Note: the PDK is modified. The flow below ran on IHP SG13G2 with a modified .lib file, in which the cells' delays, pin capacitances and power were randomly rescaled. The results are therefore not those of the original IHP SG13G2. The other PDK files (.lef, .gds, wire RC) are unchanged.

<file path="src/rtl/cas_pair_feeder.sv">
// cas_pair_feeder: streams COUNT RAM elements starting at BASE two per cycle into the CAS lane pair
module cas_pair_feeder #(
   parameter int ADDRW = 10,
   parameter int WL    = 32
) (
   input  logic             clk,
   input  logic             rst,
   input  logic             ena,
   input  logic             start,
   input  logic [ADDRW-1:0] base_addr,
   input  logic [ADDRW:0]   count,
   output logic             busy,
   output logic             done,
   output logic             rd_en,
   output logic [ADDRW-1:0] rd_addr1,
   output logic [ADDRW-1:0] rd_addr2,
   input  logic [WL-1:0]    rd_data1,
   input  logic [WL-1:0]    rd_data2,
   output logic             valid1,
   output logic             valid2,
   output logic [ADDRW-1:0] index1,
   output logic [ADDRW-1:0] index2,
   output logic [WL-1:0]    value1,
   output logic [WL-1:0]    value2
);
   localparam logic [1:0] S_IDLE  = 2'd0;
   localparam logic [1:0] S_FETCH = 2'd1;
   localparam logic [1:0] S_DRAIN = 2'd2;
   localparam logic [1:0] S_DONE  = 2'd3;
   localparam logic [ADDRW+1:0] OFF_ONE = 1;
   localparam logic [ADDRW+1:0] OFF_TWO = 2;

   logic [1:0]       r_state;
   logic [ADDRW-1:0] r_base;
   logic [ADDRW:0]   r_cnt;
   logic [ADDRW+1:0] r_off;
   logic             r_s1_live, r_s1_v1, r_s1_v2;
   logic [ADDRW-1:0] r_s1_i1, r_s1_i2;
   logic             r_valid1, r_valid2;
   logic [ADDRW-1:0] r_index1, r_index2;
   logic [WL-1:0]    r_value1, r_value2;
   logic             w_fetch, w_v1, w_v2;
   logic [ADDRW+1:0] w_off1, w_off2, w_cnt;

   assign w_fetch  = r_state == S_FETCH;
   assign w_off1   = r_off + OFF_ONE;
   assign w_off2   = r_off + OFF_TWO;
   assign w_cnt    = {1'b0, r_cnt};
   assign w_v1     = w_fetch && (r_off < w_cnt);
   assign w_v2     = w_fetch && (w_off1 < w_cnt);
   assign rd_en    = w_fetch && ena;
   assign rd_addr1 = r_base + r_off[ADDRW-1:0];
   assign rd_addr2 = r_base + w_off1[ADDRW-1:0];
   assign busy     = (r_state == S_FETCH) || (r_state == S_DRAIN);
   assign done     = r_state == S_DONE;
   assign valid1   = r_valid1;
   assign valid2   = r_valid2;
   assign index1   = r_index1;
   assign index2   = r_index2;
   assign value1   = r_value1;
   assign value2   = r_value2;

   always_ff @(posedge clk) begin
      if (rst) begin
         r_state   <= S_IDLE;
         r_base    <= '0;
         r_cnt     <= '0;
         r_off     <= '0;
         r_s1_live <= 1'b0;
         r_s1_v1   <= 1'b0;
         r_s1_v2   <= 1'b0;
         r_s1_i1   <= '0;
         r_s1_i2   <= '0;
         r_valid1  <= 1'b0;
         r_valid2  <= 1'b0;
         r_index1  <= '0;
         r_index2  <= '0;
         r_value1  <= '0;
         r_value2  <= '0;
      end else if (ena) begin
         case (r_state)
            S_IDLE: if (start) begin
               r_base  <= base_addr;
               r_cnt   <= count;
               r_off   <= '0;
               r_state <= (count == '0) ? S_DONE : S_FETCH;
            end
            S_FETCH: begin
               r_off <= w_off2;
               if (w_off2 >= w_cnt) r_state <= S_DRAIN;
            end
            S_DRAIN: if (!r_s1_live) r_state <= S_DONE;
            default: r_state <= S_IDLE;
         endcase
         // tags travel alongside the RAM read so they meet the data at the output register
         r_s1_live <= w_fetch;
         r_s1_v1   <= w_v1;
         r_s1_v2   <= w_v2;
         r_s1_i1   <= w_v1 ? rd_addr1 : '0;
         r_s1_i2   <= w_v2 ? rd_addr2 : '0;
         r_valid1  <= r_s1_v1;
         r_valid2  <= r_s1_v2;
         r_index1  <= r_s1_i1;
         r_index2  <= r_s1_i2;
         r_value1  <= r_s1_v1 ? rd_data1 : '0;
         r_value2  <= r_s1_v2 ? rd_data2 : '0;
      end
   end
endmodule

</file>
<file path="config.mk">
export PLATFORM = ihp-sg13g2
export DESIGN_NAME = cas_pair_feeder
export DESIGN_NICKNAME = d
export VERILOG_FILES = /design/src/rtl/cas_pair_feeder.sv
export SDC_FILE = /design/constraint.sdc
export NUM_CORES = 1
export LEC_CHECK = 0
export CORE_ASPECT_RATIO = 0.75
export CORE_UTILIZATION = 62
export CTS_CLUSTER_SIZE = 4
export DETAILED_ROUTE_END_ITERATION = 8
export DONT_BUFFER_PORTS = 1
export LIB_FILES = /design/modified/sg13g2_stdcell_typ_1p20V_25C.lib
export PLACE_DENSITY = 0.82
export SETUP_SLACK_MARGIN = 0.15
export SYNTH_ARGS = -nofsm -noshare
export SYNTH_HDL_FRONTEND = slang
export SYNTH_SLANG_ARGS = --single-unit
</file>
<file path="constraint.sdc">
create_clock -name clk -period 2.1 [get_ports clk]
set_clock_uncertainty 0.05 [all_clocks]
set_input_delay 0.42 -clock clk [delete_from_list [all_inputs] [get_ports clk]]
set_output_delay 0.42 -clock clk [all_outputs]
set_load 0.01 [all_outputs]
</file>
<file path="ihp-sg13g2_excerpts/config.mk">
# Excerpt of ihp-sg13g2/config.mk
# A value set with ?= is a default, which the design's own settings replace.
export DONT_USE_CELLS += \
sg13g2_lgcp_1 \
sg13g2_sighold \
sg13g2_slgcp_1 \
sg13g2_dfrbp_2
export MIN_ROUTING_LAYER    ?= Metal2
export MAX_ROUTING_LAYER    ?= Metal5
</file>
<file path="ihp-sg13g2_excerpts/tech.lef">
# Excerpt of ihp-sg13g2/lef/sg13g2_tech.lef
LAYER Metal2
  TYPE ROUTING ;
  DIRECTION VERTICAL ;
  PITCH 0.48 ;
  WIDTH 0.20 ;
END Metal2
LAYER Metal3
  TYPE ROUTING ;
  DIRECTION HORIZONTAL ;
  PITCH 0.42 ;
  WIDTH 0.20 ;
END Metal3
LAYER Metal4
  TYPE ROUTING ;
  DIRECTION VERTICAL ;
  PITCH 0.48 ;
  WIDTH 0.20 ;
END Metal4
LAYER Metal5
  TYPE ROUTING ;
  DIRECTION HORIZONTAL ;
  PITCH 0.42 ;
  WIDTH 0.20 ;
END Metal5
# Excerpt of ihp-sg13g2/lef/sg13g2_stdcell.lef
SITE CoreSite
  CLASS CORE ;
  SIZE 0.48 BY 3.78 ;
END CoreSite
</file>
<file path="ihp-sg13g2_excerpts/setRC.tcl">
# Excerpt of ihp-sg13g2/setRC.tcl
# kohm/um and pF/um, for estimates until the routed wires are extracted.
set_layer_rc -layer Metal2 -resistance 2.53519E-03 -capacitance 1.69121E-04
set_layer_rc -layer Metal3 -resistance 1.54329E-03 -capacitance 1.82832E-04
set_layer_rc -layer Metal4 -resistance 6.31424E-04 -capacitance 1.66454E-04
set_layer_rc -layer Metal5 -resistance 6.84051E-04 -capacitance 8.57431E-05
set_wire_rc -signal -resistance 2.07259E-03 -capacitance 1.73072E-04
set_wire_rc -clock -resistance 2.48603E-03 -capacitance 1.44812E-04
</file>
<file path="ihp-sg13g2_excerpts/modified/cells.lib">
/* Modified .lib (not the original IHP SG13G2 values) */
/* Excerpt of the modified library that the flow read. It holds, for a selection of cell families,
   the type with the most total area after synthesis (run 1). Some cells of the worst setup path
   after layout (run 1) are included. Some of that path's arcs have their delay table, with only the
   index points near the path's slews and loads. Of an arc's conditions, only those that set its
   delay on the path are kept. The other tables are samples, cut to their first index points. Other
   cells, attributes and tables are omitted. */
/* /design/modified/sg13g2_stdcell_typ_1p20V_25C.lib (modified) */
library (sg13g2_stdcell_typ_1p20V_25C) {
  delay_model : table_lookup;
  capacitive_load_unit (1,pf);
  leakage_power_unit : "1pW";
  time_unit : "1ns";
  voltage_unit : "1V";
  input_threshold_pct_fall : 50;
  input_threshold_pct_rise : 50;
  nom_voltage : 1.2;
  output_threshold_pct_fall : 50;
  output_threshold_pct_rise : 50;
  slew_lower_threshold_pct_fall : 20;
  slew_lower_threshold_pct_rise : 20;
  slew_upper_threshold_pct_fall : 80;
  slew_upper_threshold_pct_rise : 80;
  power_lut_template (POWER_7x7ds1) {
    variable_1 : input_transition_time;
    variable_2 : total_output_net_capacitance;
  }
  lu_table_template (TIMING_DELAY_7x7ds1) {
    variable_1 : input_net_transition;
    variable_2 : total_output_net_capacitance;
  }
  power_lut_template (passive_POWER_7x1ds1) {
    variable_1 : input_transition_time;
  }
  cell (sg13g2_a221oi_1) {
    area : 14.5152;
    pin (Y) {
      direction : "output";
      function : "!((A1*A2)+(B1*B2)+C1)";
      timing () {
        related_pin : "B1";
        timing_sense : negative_unate;
        timing_type : combinational;
        when : "(A1 * !A2 * B2 * !C1)";
        cell_rise (TIMING_DELAY_7x7ds1) {
          index_1 ("0.0966, 0.174");
          index_2 ("0.001, 0.0234");
          values ( \
            "0.134316, 0.358545", \
            "0.155745, 0.387109" \
          );
        }
      }
    }
    pin (A1) {
      direction : "input";
      capacitance : 0.00246224;
    }
    pin (A2) {
      direction : "input";
      capacitance : 0.00249205;
    }
    pin (B1) {
      direction : "input";
      capacitance : 0.00242736;
    }
    pin (B2) {
      direction : "input";
      capacitance : 0.00250709;
    }
    pin (C1) {
      direction : "input";
      capacitance : 0.0023704;
    }
  }
  cell (sg13g2_a22oi_1) {
    area : 10.8486;
    cell_leakage_power : 258.289;
    pin (Y) {
      direction : "output";
      function : "!((A1*A2)+(B1*B2))";
      internal_power () {
        related_pin : "B2";
        rise_power (POWER_7x7ds1) {
          index_1 ("0.0186, 0.0966");
          index_2 ("0.001, 0.0234, 0.039");
          values ( \
            "0.00292965, 0.00320629, 0.00319294", \
            "0.00262985, 0.00295029, 0.00301869" \
          );
        }
      }
    }
    pin (A1) {
      direction : "input";
      capacitance : 0.002576;
    }
    pin (A2) {
      direction : "input";
      capacitance : 0.00256942;
    }
    pin (B1) {
      direction : "input";
      capacitance : 0.00252143;
    }
    pin (B2) {
      direction : "input";
      capacitance : 0.00250277;
    }
  }
  cell (sg13g2_and2_1) {
    area : 9.072;
    cell_leakage_power : 188.526;
    pin (X) {
      direction : "output";
      function : "(A*B)";
      timing () {
        related_pin : "A";
        timing_sense : positive_unate;
        timing_type : combinational;
        cell_rise (TIMING_DELAY_7x7ds1) {
          index_1 ("0.0186, 0.0966");
          index_2 ("0.001, 0.0234");
          values ( \
            "0.0881757, 0.179659", \
            "0.130988, 0.223766" \
          );
        }
      }
    }
    pin (A) {
      direction : "input";
      capacitance : 0.00289852;
    }
    pin (B) {
      direction : "input";
      capacitance : 0.00289118;
    }
  }
  cell (sg13g2_buf_1) {
    area : 7.2576;
    cell_leakage_power : 241.594;
    pin (X) {
      direction : "output";
      function : "A";
      timing () {
        related_pin : "A";
        timing_sense : positive_unate;
        timing_type : combinational;
        cell_rise (TIMING_DELAY_7x7ds1) {
          index_1 ("0.0186, 0.0966");
          index_2 ("0.001, 0.0234");
          values ( \
            "0.0492039, 0.114162", \
            "0.0821446, 0.147736" \
          );
        }
      }
    }
    pin (A) {
      direction : "input";
      capacitance : 0.00282924;
    }
  }
  cell (sg13g2_dfrbpq_1) {
    area : 48.9888;
    cell_leakage_power : 1031.24;
    pin (Q) {
      direction : "output";
      function : "IQ";
    }
    pin (CLK) {
      direction : "input";
      capacitance : 0.00285277;
      internal_power () {
        rise_power (passive_POWER_7x1ds1) {
          index_1 ("0.0186, 0.0966, 0.174");
          values ( \
            "0.0140294, 0.0135388, 0.0135724" \
          );
        }
      }
    }
    pin (D) {
      direction : "input";
      capacitance : 0.00146221;
    }
    pin (RESET_B) {
      direction : "input";
      capacitance : 0.00523926;
    }
    ff (IQ,IQN) {
      clear : "RESET_B'";
      clocked_on : "CLK";
      next_state : "D";
    }
  }
  cell (sg13g2_dfrbpq_2) {
    area : 50.8032;
    pin (Q) {
      direction : "output";
      function : "IQ";
      timing () {
        related_pin : "CLK";
        timing_sense : non_unate;
        timing_type : rising_edge;
        cell_rise (TIMING_DELAY_7x7ds1) {
          index_1 ("0.0186, 0.0966");
          index_2 ("0.001, 0.0468, 0.078");
          values ( \
            "0.165804, 0.236853, 0.279976", \
            "0.202978, 0.274017, 0.317108" \
          );
        }
      }
    }
    pin (CLK) {
      direction : "input";
      capacitance : 0.00286243;
    }
    pin (D) {
      direction : "input";
      capacitance : 0.00146598;
    }
    pin (RESET_B) {
      direction : "input";
      capacitance : 0.00528464;
    }
    ff (IQ,IQN) {
      clear : "RESET_B'";
      clocked_on : "CLK";
      next_state : "D";
    }
  }
  cell (sg13g2_inv_1) {
    area : 5.4432;
    cell_leakage_power : 102.695;
    pin (Y) {
      direction : "output";
      function : "!(A)";
      timing () {
        related_pin : "A";
        timing_sense : negative_unate;
        timing_type : combinational;
        cell_rise (TIMING_DELAY_7x7ds1) {
          index_1 ("0.0186, 0.0966");
          index_2 ("0.001, 0.0234, 0.039");
          values ( \
            "0.0246776, 0.101876, 0.153764", \
            "0.0478001, 0.152855, 0.20681" \
          );
        }
      }
    }
    pin (A) {
      direction : "input";
      capacitance : 0.00275275;
    }
  }
  cell (sg13g2_mux2_1) {
    area : 18.144;
    cell_leakage_power : 332.558;
    pin (X) {
      direction : "output";
      function : "(!S*A0)+(S*A1)";
      timing () {
        related_pin : "A0";
        timing_sense : positive_unate;
        timing_type : combinational;
        cell_rise (TIMING_DELAY_7x7ds1) {
          index_1 ("0.0186, 0.0966");
          index_2 ("0.001, 0.0234");
          values ( \
            "0.100314, 0.189982", \
            "0.145406, 0.235497" \
          );
        }
      }
    }
    pin (A0) {
      direction : "input";
      capacitance : 0.00350349;
    }
    pin (A1) {
      direction : "input";
      capacitance : 0.00363461;
    }
    pin (S) {
      direction : "input";
      capacitance : 0.00636339;
    }
  }
  cell (sg13g2_nand2_1) {
    area : 7.2576;
    cell_leakage_power : 114.556;
    pin (Y) {
      direction : "output";
      function : "!(A*B)";
    }
    pin (A) {
      direction : "input";
      capacitance : 0.0026262;
    }
    pin (B) {
      direction : "input";
      capacitance : 0.00271009;
    }
  }
  cell (sg13g2_nand3b_1) {
    area : 12.7008;
    pin (Y) {
      direction : "output";
      function : "!(!A_N*B*C)";
      timing () {
        related_pin : "C";
        timing_sense : negative_unate;
        timing_type : combinational;
        cell_fall (TIMING_DELAY_7x7ds1) {
          index_1 ("0.0186, 0.0966");
          index_2 ("0.001, 0.0234");
          values ( \
            "0.0692699, 0.225758", \
            "0.098005, 0.260994" \
          );
        }
      }
    }
    pin (A_N) {
      direction : "input";
      capacitance : 0.00202253;
    }
    pin (B) {
      direction : "input";
      capacitance : 0.00270551;
    }
    pin (C) {
      direction : "input";
      capacitance : 0.00272075;
    }
  }
  cell (sg13g2_nor2_1) {
    area : 7.2576;
    cell_leakage_power : 228.869;
    pin (Y) {
      direction : "output";
      function : "!(A+B)";
      internal_power () {
        related_pin : "B";
        rise_power (POWER_7x7ds1) {
          index_1 ("0.0186, 0.0966");
          index_2 ("0.001, 0.0234");
          values ( \
            "0.00315613, 0.00374646", \
            "0.00303827, 0.00338857" \
          );
        }
      }
    }
    pin (A) {
      direction : "input";
      capacitance : 0.00343597;
    }
    pin (B) {
      direction : "input";
      capacitance : 0.00329854;
    }
  }
  cell (sg13g2_nor4_2) {
    area : 21.7728;
    pin (Y) {
      direction : "output";
      function : "!(A+B+C+D)";
      timing () {
        related_pin : "C";
        timing_sense : negative_unate;
        timing_type : combinational;
        cell_rise (TIMING_DELAY_7x7ds1) {
          index_1 ("0.0966, 0.174");
          index_2 ("0.001, 0.0468, 0.078");
          values ( \
            "0.196932, 0.671396, 0.987746", \
            "0.224147, 0.712928, 1.02969" \
          );
        }
      }
    }
    pin (A) {
      direction : "input";
      capacitance : 0.00650753;
    }
    pin (B) {
      direction : "input";
      capacitance : 0.00646039;
    }
    pin (C) {
      direction : "input";
      capacitance : 0.00640943;
    }
    pin (D) {
      direction : "input";
      capacitance : 0.00625339;
    }
  }
  cell (sg13g2_o21ai_1) {
    area : 9.072;
    cell_leakage_power : 354.592;
    pin (Y) {
      direction : "output";
      function : "!((A1+A2)*B1)";
      timing () {
        related_pin : "A1";
        timing_sense : negative_unate;
        timing_type : combinational;
        cell_rise (TIMING_DELAY_7x7ds1) {
          index_1 ("0.0186, 0.0966");
          index_2 ("0.001, 0.0234, 0.039");
          values ( \
            "0.111625, 0.373457, 0.552743", \
            "0.159232, 0.427573, 0.607332" \
          );
        }
      }
    }
    pin (A1) {
      direction : "input";
      capacitance : 0.00377614;
    }
    pin (A2) {
      direction : "input";
      capacitance : 0.00374147;
    }
    pin (B1) {
      direction : "input";
      capacitance : 0.00359479;
    }
  }
  cell (sg13g2_or2_1) {
    area : 9.072;
    cell_leakage_power : 237.833;
    pin (X) {
      direction : "output";
      function : "(A+B)";
      timing () {
        related_pin : "A";
        timing_sense : positive_unate;
        timing_type : combinational;
        cell_rise (TIMING_DELAY_7x7ds1) {
          index_1 ("0.0186, 0.0966, 0.174");
          index_2 ("0.001, 0.0234");
          values ( \
            "0.0552394, 0.119894", \
            "0.0916598, 0.156827", \
            "0.115147, 0.181167" \
          );
        }
      }
    }
    pin (A) {
      direction : "input";
      capacitance : 0.00259219;
    }
    pin (B) {
      direction : "input";
      capacitance : 0.00241198;
    }
  }
  cell (sg13g2_tiehi) {
    area : 7.2576;
    cell_leakage_power : 99.8737;
    pin (L_HI) {
      direction : "output";
      function : "1";
    }
  }
  cell (sg13g2_xnor2_1) {
    area : 14.5152;
    cell_leakage_power : 442.121;
    pin (Y) {
      direction : "output";
      function : "!(A^B)";
      timing () {
        related_pin : "B";
        timing_sense : non_unate;
        timing_type : combinational;
        cell_rise (TIMING_DELAY_7x7ds1) {
          index_1 ("0.0966, 0.174, 0.3294");
          index_2 ("0.001, 0.0234, 0.039");
          values ( \
            "0.096562, 0.276765, 0.392366", \
            "0.119279, 0.320636, 0.437477", \
            "0.150026, 0.397437, 0.525064" \
          );
        }
      }
    }
    pin (A) {
      direction : "input";
      capacitance : 0.00590288;
    }
    pin (B) {
      direction : "input";
      capacitance : 0.00534273;
    }
  }
}
</file>
(results with the modified .lib)
# Use of the excerpt's cells after synthesis (run 1)
# synth_cells_by_type
lib_cell,n,total_area_um2
dfrbpq_1,143,7005.4
a22oi_1,94,1019.8
nor2_1,117,849.1
nand2_1,108,783.8
buf_1,58,420.9
o21ai_1,33,299.4
xnor2_1,20,290.3
inv_1,19,103.4
a221oi_1,7,101.6
and2_1,9,81.6
mux2_1,2,36.3
or2_1,3,27.2
nand3b_1,2,25.4
tiehi,1,7.3
types not in the excerpt (22),167,1738.2
total,783,12789.8

# Cell delays on the worst setup path of the routed design (run 1)
# Extracted parasitics: loads include the wires, and delays are computed at the effective capacitance, not at the whole load.
# layout_launch
path_type,reg-to-output
launch_clk_at_ns,0.3994
# layout_path_arcs
lib_cell,arc,edge_in_out,input_wire_delay_ns,input_transition_ns,output_load_pF,arc_delay_ns
dfrbpq_2,CLK to Q,rise to rise,0.0000,0.0263,0.0221,0.2021
a21o_1,A2 to X,rise to rise,0.0003,0.0562,0.0166,0.1650
nand3b_1,C to Y,rise to fall,0.0002,0.0874,0.0141,0.1891
a221oi_1,B1 to Y,fall to rise,0.0002,0.1604,0.0069,0.2121
buf_2,A to X,rise to rise,0.0001,0.1679,0.0209,0.1457
buf_1,A to X,rise to rise,0.0001,0.0561,0.0117,0.0961
nor4_1,D to Y,rise to fall,0.0002,0.0559,0.0070,0.0926
nor4_2,C to Y,fall to rise,0.0000,0.1176,0.0089,0.2868
xnor2_1,B to Y,rise to rise,0.0002,0.2440,0.0200,0.3211
# layout_path_end
t_arrival_ns,2.1117
t_required_ns,1.6300
slack_ns,-0.4817

(results with the modified .lib)
==> impl_metrics.tcl, run 1 <==
set metrics [dict create \
    seq_area_frac_synth 0.548 \
    grt_pass1_wl_mm 42.8 \
    power_frac_clock 0.458 \
    seqPwrFrac 0.488 \
    first_iter_violations 525 \
    cts.path.max_buffers 3 \
    min_from "rst" \
    route.detailed.drc 0 \
    synthDistinctLibCells 36 \
    die_x_um 201 \
    final-hold-violation-count 0 \
    io_pins 198 \
    switching_share 0.147 \
    vias 6539 \
    area_delta_synth_final_pct 26.2 \
    cts_made_buffers 49 \
    insertion_delay_ns 0.40 \
    die_y_um 159 \
    startpoint_type "flop" \
    worst_pin_slew_ns 0.360 \
    cp-end-kind "output port" \
    fin_crit_sh 1.23 \
    finalCriticalPeriod_ns 2.58 \
    core-area_sq_um 20000 \
    violations "fanout limit, setup timing" \
    p_leak_nw 699 \
    avgSynthCellArea_sq_um 16.3 \
    cts_sinks 143 \
    peakVddDrop_v 0.00982 \
    routedWlPerCell_um 29.1 \
    maxSlewHeadroom 0.856 \
    r2r-start "r_base[1]" \
    firstDrtPassIters 5 \
    worstSetupStartpoint "r_base[1]" \
    required_ns 1.63 \
    avgViaCountPerCell 6.33 \
    start_util 0.639 \
    htree_levels 5 \
    worst_slack_ns -0.482 \
    fin_tns_setup_ns -3.57 \
    antenna_found_initial 0 \
    routed_wl_mm 30.1 \
    metal2_length_mm 15.6 \
    drv_slew 0 \
    grt_pass1_vias 6036 \
    setup_viol 13 \
    grtUsageTotal 0.116 \
    max_freq_mhz 387 \
    ant_nets 0 \
    antennaDiodeCount 0 \
    min_path_type "primary input to flop" \
    syn_inst 783 \
    p_int_mw 8.55 \
    ys_ff_latch 143 \
    die_area_sq_um 32000 \
    path_class "flop to output port" \
    p_total_mw 10.0 \
    combPwrFrac 0.054 \
    status "complete, but fails checks" \
    maxCapViolCount 0 \
    grt_start_max_net_pins 144 \
    cp_max_fo 4 \
    nNetsFinal 1109 \
    cellPowerDensity_nw_per_um2 620 \
    metal3_length_mm 12.2 \
    num_tap_cells 0 \
    drv_fanout 1 \
    p_switching_mw 1.47 \
    place.detailed.hpwl_mm 20.9 \
    gp_congestion 0.566 \
    drive_gt1_frac 0.133 \
    tritoncts "done" \
    cts-root-buf "buf_8" \
    hold_buffers 0 \
    synth_top_flop_cell "dfrbpq_1" \
    portBuffers 0 \
    wl_metal4_mm 2.09 \
    synthesis.yosys.warnings 1 \
    grt_overflow 0 \
    syn_area_sq_um 12800 \
    rsz0062_at_grt "yes" \
    crit_arrival_ns 2.11 \
    num_rows 32 \
    clk_pin_slew_ns 0.03 \
]
## synthesized netlist by cell type, types with 2 or more instances
cell      count  area [sq um]
dfrbpq_1    143          7010
nor2_1      117           849
nand2_1     108           784
a22oi_1      94          1020
a21oi_1      75           680
buf_1        58           421
o21ai_1      33           299
xnor2_1      20           290
inv_1        19           103
nand2b_1     16           145
a21o_1       11           140
and2_1        9          81.6
nor2b_1       8          72.6
a221oi_1      7           102
nor3_1        7          63.5
xor2_1        7           102
buf_2         6          54.4
nand3_1       6          54.4
nor4_1        6          65.3
nand4_1       5          54.4
nor2_2        4          43.5
and3_1        3          38.1
or2_1         3          27.2
a21oi_2       2          29.0
and4_1        2          29.0
mux2_1        2          36.3
nand3b_1      2          25.4
or3_1         2          25.4
## critical path, cell delays in order, from the launching register on
cell and delay [ns]:
dfrbpq_2 0.20, a21o_1 0.16, nand3b_1 0.19, a221oi_1 0.21
buf_2 0.15, buf_1 0.10, nor4_1 0.09, nor4_2 0.29
xnor2_1 0.32
## flip-flops by register name, indices dropped and copies added (netlist names), 2 cells and up
signal,count
r_state,2
r_s1_i2,10
value1,32
index1,10
r_cnt,11
r_base,10
value2,32
index2,10
r_s1_i1,10
r_off,11
## cells in the final DEF (no fill, tap or decap), types with 8 or more instances in the layout
cell type / n
and2_1: 9
buf_2: 20
a22oi_1: 94
dfrbpq_1: 133
nor2_2: 18
nand2b_1: 15
a21oi_2: 8
dfrbpq_2: 10
xnor2_1: 20
buf_16: 18
nand2_1: 102
buf_8: 44
o21ai_1: 33
a21oi_1: 69
tiehi: 143
a21o_1: 11
inv_1: 18
buf_1: 92
nor2_1: 103
## power groups by stage
stage / registers, mW / clock network, mW / logic (mW)
after floorplan: 4.90 / 0 / 0.359
after CTS: 4.89 / 4.61 / 0.447
after global routing: 4.90 / 4.75 / 0.588
final: 4.89 / 4.59 / 0.538
after detailed placement: 4.92 / 0 / 0.422
after global placement: 4.92 / 0 / 0.406
## metrics by stage
step                      hold slack (ns)  setup slack [ns]  utilization  instances  area [sq um]
after floorplan                     0.234             0.157            -        925         13800
after global placement              0.242           -0.0247        0.687        924         13800
after detailed placement            0.245           -0.0717        0.687        924         13800
after CTS                          0.0698            -0.440        0.782       1012         15700
after global routing               0.0521            -0.709        0.806       1033         16200
final                              0.0438            -0.482        0.806       1033         16200
## final cells by class
cell class / instances / area, sq um
fill: 730 / 3880
sequential: 143 / 7020
timing repair buffer: 111 / 1100
multi-input combinational: 553 / 5270
tie: 143 / 1040
inverter: 19 / 105
clock buffer: 64 / 1610
## worst paths after layout
check                              endpoint  slack, ns  cells past startpoint
worst max-delay path            rd_addr2[9]      -0.48                      8
worst max register to register   r_s1_i2[9]      -0.07                     10
worst min register to register    index1[2]       0.25                      2
worst min-delay path              r_base[9]       0.04                      1
## timing repair
item / in CTS / in global routing
cloned: 0 / 0
setup buffers: 24 / 21
resized for setup: 37 / 52
pin swaps: 46 / 37
setup endpoints to repair: 32 / 36
## cell families after synthesis
| family | count (synthesis) | synth area share |
|---|---|---|
| buf+inv | 86 | 0.0518 |
| simple gates | 302 | 0.189 |
| flops | 143 | 0.548 |
| other cells | 1 | 0.000567 |
| mux | 2 | 0.00284 |
| xor+xnor | 27 | 0.0306 |
| compound gates | 222 | 0.177 |
## routing by layer
| layer | part of all wire | vias up | global-route usage |
|---|---|---|---|
| Metal3 | 0.41 | 372 | 0.173 |
| Metal1 | - | 3169 | - |
| Metal5 | 0.0038 | - | 0 |
| Metal4 | 0.069 | 14 | 0.000408 |
| Metal2 | 0.52 | 2984 | 0.301 |
No activity file was read; power rests on OpenSTA's default activity.
==> run 2: changes to the inputs <==
CTS_CLUSTER_SIZE = 8   (was 4)
MAX_ROUTING_LAYER = Metal4   (was default)
RECOVER_POWER = 50   (was default)
(results with the modified .lib)
==> impl_metrics.tcl, run 2 (synthesized netlist as in run 1, its figures left out) <==
set metrics [dict create \
    grt_start_max_net_pins 144 \
    required_ns 1.63 \
    num_rows 32 \
    drv_fanout 1 \
    cellPowerDensity_nw_per_um2 621 \
    fin_crit_sh 1.24 \
    cts.path.max_buffers 3 \
    regToRegSetupSlack_ns -0.09 \
    start_util 0.639 \
    insertion_delay_ns 0.40 \
    worst_pin_slew_ns 0.358 \
    antenna_found_initial 0 \
    place.detailed.hpwl_mm 20.9 \
    preCtsSetupSlack_ns -0.0717 \
    min_path_type "primary input to flop" \
    worst_slack_ns -0.510 \
    routed_wl_mm 30.0 \
    path_class "flop to output port" \
    cp_max_fo 4 \
    cts_sinks 143 \
    antennaDiodeCount 0 \
    die_area_sq_um 32000 \
    peakVddDrop_v 0.00984 \
    drv_slew 0 \
    grt_pass1_wl_mm 42.8 \
    maxCapViolCount 0 \
    grtUsageTotal 0.159 \
    gp_congestion 0.711 \
    routedWlPerCell_um 29.1 \
    tritoncts "done" \
    cts-root-buf "buf_8" \
    stdcell_count 1033 \
    hold_buffers 0 \
    first_iter_violations 452 \
    area_delta_synth_final_pct 26.2 \
    design_area_sq_um 16100 \
    crit_chain "a21o_1 -> nand3b_1 -> a221oi_1 -> buf_2 -> buf_1 -> nor4_1 -> nor4_2 -> xnor2_1" \
    grt_overflow 0 \
    io_pins 198 \
    die_y_um 159 \
    final_cell_mix "tiehi (143), dfrbpq_1 (133), nor2_1 (103)" \
    finalCriticalPeriod_ns 2.61 \
    vias 6538 \
    violations "fanout limit, setup timing" \
    max_stage_delay_ns 0.32 \
    finalCoreUtilization 0.806 \
    startpoint_type "flop" \
    ant_nets 0 \
    final-hold-violation-count 0 \
    num_tap_cells 0 \
    final_common_cell "tiehi" \
    nNetsFinal 1109 \
    drive_gt1_frac 0.131 \
    p_total_mw 10.0 \
    rsz0062_at_grt "yes" \
    dpl-instance-area_sq_um 13800 \
    cts_made_buffers 49 \
    htree_levels 5 \
    firstDrtPassIters 4 \
    core-area_sq_um 20000 \
    cp-end-kind "output port" \
    setup_viol 14 \
    die_x_um 201 \
    crit_arrival_ns 2.14 \
    p_leak_nw 699 \
    whs_ns 0.0442 \
    maxSlewHeadroom 0.857 \
    status "complete, but fails checks" \
    avgViaCountPerCell 6.33 \
    portBuffers 0 \
    route.detailed.drc 0 \
    grt_pass1_vias 6072 \
    cp_slowest_cell "xnor2_1" \
    clk_pin_slew_ns 0.03 \
    max_freq_mhz 383 \
    dp_cells 924 \
    fin_tns_setup_ns -3.80 \
]
## run 2: changes by cell type in the layout (fill, tap and decap cells not counted)
cell / change
buf_1: +2
buf_2: -2
## run 2: final timing paths
kind         cells past startpoint  startpoint          end
max                              8   r_base[1]  rd_addr2[9]
min                              1         rst    r_base[8]
max reg2reg                     10   r_base[1]   r_s1_i2[9]
min reg2reg                      2  r_s1_i1[2]    index1[2]
## run 2: layout make-up
cell class	instances	area, sq um
fillers	731	3880
multi-input cells	553	5270
clock buffers	64	1610
inverters	19	105
tie cells	143	1040
repair buffers	111	1100
flip-flops and latches	143	7020
## run 2: timing repair
action                                  4_1_cts  5_1_grt
setup buffers                                24       21
pin swaps                                    46       37
gates resized for setup                      37       52
endpoints found under the setup margin       32       36
## run 2: layer usage
metal / vias to the layer above / global-route usage / wire, um
Metal1: 3166 / - / -
Metal2: 3025 / 0.301 / 15700
Metal3: 347 / 0.173 / 12400
Metal4: 0 / 0.000815 / 2000
Metal5: - / - / 0
## run 2: power breakdown
group	switching [mW]	internal (mW)
Sequential	0.0636	4.83
Combinational	0.315	0.225
Clock	1.10	3.49
## run 2: critical path, delay by kind of cell, from the launching register on
kind	cells	cell delay (ns)
and+or+nand+nor	3	0.58
xor gates and xnor gates	1	0.32
buffers and inverters	2	0.25
DFF	1	0.21
AOI/OAI and AO/OA	2	0.39
==> run 3: changes to the inputs <==
GPL_TIMING_DRIVEN = 0   (was default)
(results with the modified .lib)
==> impl_metrics.tcl, run 3 (synthesized netlist as in run 1, its figures left out) <==
set metrics [dict create \
    status "complete, but fails checks" \
    violations "fanout limit, setup timing" \
    dpl-instance-area_sq_um 14200 \
    setup_viol 18 \
    grtUsageTotal 0.188 \
    seqPwrFrac 0.481 \
    routed_wl_mm 34.8 \
    io_pins 198 \
    cp-end-kind "output port" \
    insertion_delay_ns 0.41 \
    startpoint_type "flop" \
    rsz0062_at_grt "yes" \
    cts_sinks 143 \
    multi_input_area_sq_um 5240 \
    htree_levels 5 \
    firstDrtPassIters 5 \
    max_freq_mhz 379 \
    die_x_um 201 \
    maxSlewHeadroom 0.828 \
    cts_made_buffers 49 \
    fillers 717 \
    peakVddDrop_v 0.00995 \
    metal3_length_mm 14.7 \
    start_util 0.639 \
    antennaDiodeCount 0 \
    die_y_um 159 \
    cellPowerDensity_nw_per_um2 606 \
    final-hold-violation-count 0 \
    final_cell_mix "buf_1 (153), tiehi (143), dfrbpq_1 (135)" \
    drv_slew 0 \
    ff_latch_area_sq_um 7020 \
    min_path_type "primary input to flop" \
    path_class "flop to output port" \
    gp_congestion 0.717 \
    clk_pin_slew_ns 0.03 \
    worst_slack_ns -0.538 \
    vias 7090 \
    num_rows 32 \
    drv_fanout 1 \
    num_tap_cells 0 \
    drive_gt1_frac 0.124 \
    p_switching_mw 1.56 \
    fin_tns_setup_ns -3.60 \
    combPwrFrac 0.064 \
    stdcell_count 1105 \
    wl_metal4_mm 3.00 \
    regToRegSetupSlack_ns -0.14 \
    nNetsFinal 1181 \
    cts.path.max_buffers 3 \
    whs_ns 0.0801 \
    core-area_sq_um 20000 \
    final_common_cell "buf_1" \
    grt_start_max_net_pins 17 \
    place.detailed.hpwl_mm 24.8 \
    finalCriticalPeriod_ns 2.64 \
    routedWlPerCell_um 31.5 \
    antenna_found_initial 0 \
    route.detailed.drc 0 \
    first_iter_violations 539 \
    worst_pin_slew_ns 0.432 \
    fin_crit_sh 1.26 \
    crit_arrival_ns 2.17 \
    p_int_mw 8.59 \
    dp_cells 978 \
    ant_nets 0 \
    design_area_sq_um 16700 \
    switching_share 0.154 \
    portBuffers 0 \
    grt_pass1_vias 6713 \
    maxCapViolCount 0 \
    metal2_length_mm 17.1 \
    p_leak_nw 649 \
    avgViaCountPerCell 6.42 \
    required_ns 1.63 \
    power_frac_clock 0.455 \
    area_delta_synth_final_pct 30.9 \
    cts-root-buf "buf_8" \
    grt_pass1_wl_mm 50.0 \
    grt_overflow 0 \
    die_area_sq_um 32000 \
    tritoncts "done" \
    cp_max_fo 4 \
]
-- run 3: cell types whose count changed in the layout (fill, tap and decap cells not counted), sizes merged --
cell	delta
buf	+72
-- run 3: power groups by stage --
stage,clock network [mW],registers (mW),logic [mW]
floorplan,0,4.90,0.359
global placement,0,4.91,0.450
detailed placement,0,4.92,0.512
CTS,4.60,4.88,0.566
global route,4.77,4.89,0.710
finish,4.62,4.88,0.653
-- run 3: layout make-up --
type,instances,share of cell area
Sequential cell,143,0.419
Tie cell,143,0.0620
Clock buffer,64,0.0963
Buffer,67,0.0359
Timing Repair Buffer,116,0.0670
Multi-Input combinational cell,553,0.313
Inverter,19,0.00650
-- run 3: routing by layer --
layer,vias to the layer above,share of wire,GRT usage
Metal1,3319,-,-
Metal2,3295,0.49,0.342
Metal3,476,0.42,0.209
Metal4,0,0.086,0.00843
Metal5,-,0,-
-- run 3: worst max-delay path, cell delays in order, from the launching register on --
cell and delay (ns):
dfrbpq_2 0.22, buf_16 0.09, buf_16 0.07, a22oi_1 0.14
o21ai_1 0.13, buf_2 0.13, a21oi_2 0.12, buf_2 0.13
nor3_2 0.07, o21ai_1 0.29, xnor2_1 0.39
-- run 3: timing repair --
| item | 4_1_cts | 5_1_grt |
|---|---|---|
| hold buffers | 0 | 0 |
| setup buffers | 38 | 25 |
| pin swaps | 35 | 52 |
| resized for setup | 47 | 38 |
| endpoints found under the setup margin | 53 | 55 |
-- run 3: final timing paths --
kind / start / endpoint / cells after the start
worst max-delay path: r_off[3] / rd_addr1[6] / 10
worst min-delay path: base_addr[7] / r_base[7] / 2
worst max register to register: r_off[3] / r_s1_i1[6] / 12
worst min register to register: r_s1_i1[8] / index1[8] / 2
-- run 3: metrics by stage --
| step | worst slack (ns) | power, mW | util |
|---|---|---|---|
| 2_1_floorplan | 0.157 | 5.26 | - |
| 3_3_place_gp | -0.190 | 5.36 | 0.690 |
| 3_5_place_dp | -0.386 | 5.43 | 0.710 |
| 4_1_cts | -0.460 | 10.0 | 0.815 |
| 5_1_grt | -0.635 | 10.4 | 0.836 |
| 6_report | -0.538 | 10.1 | 0.836 |
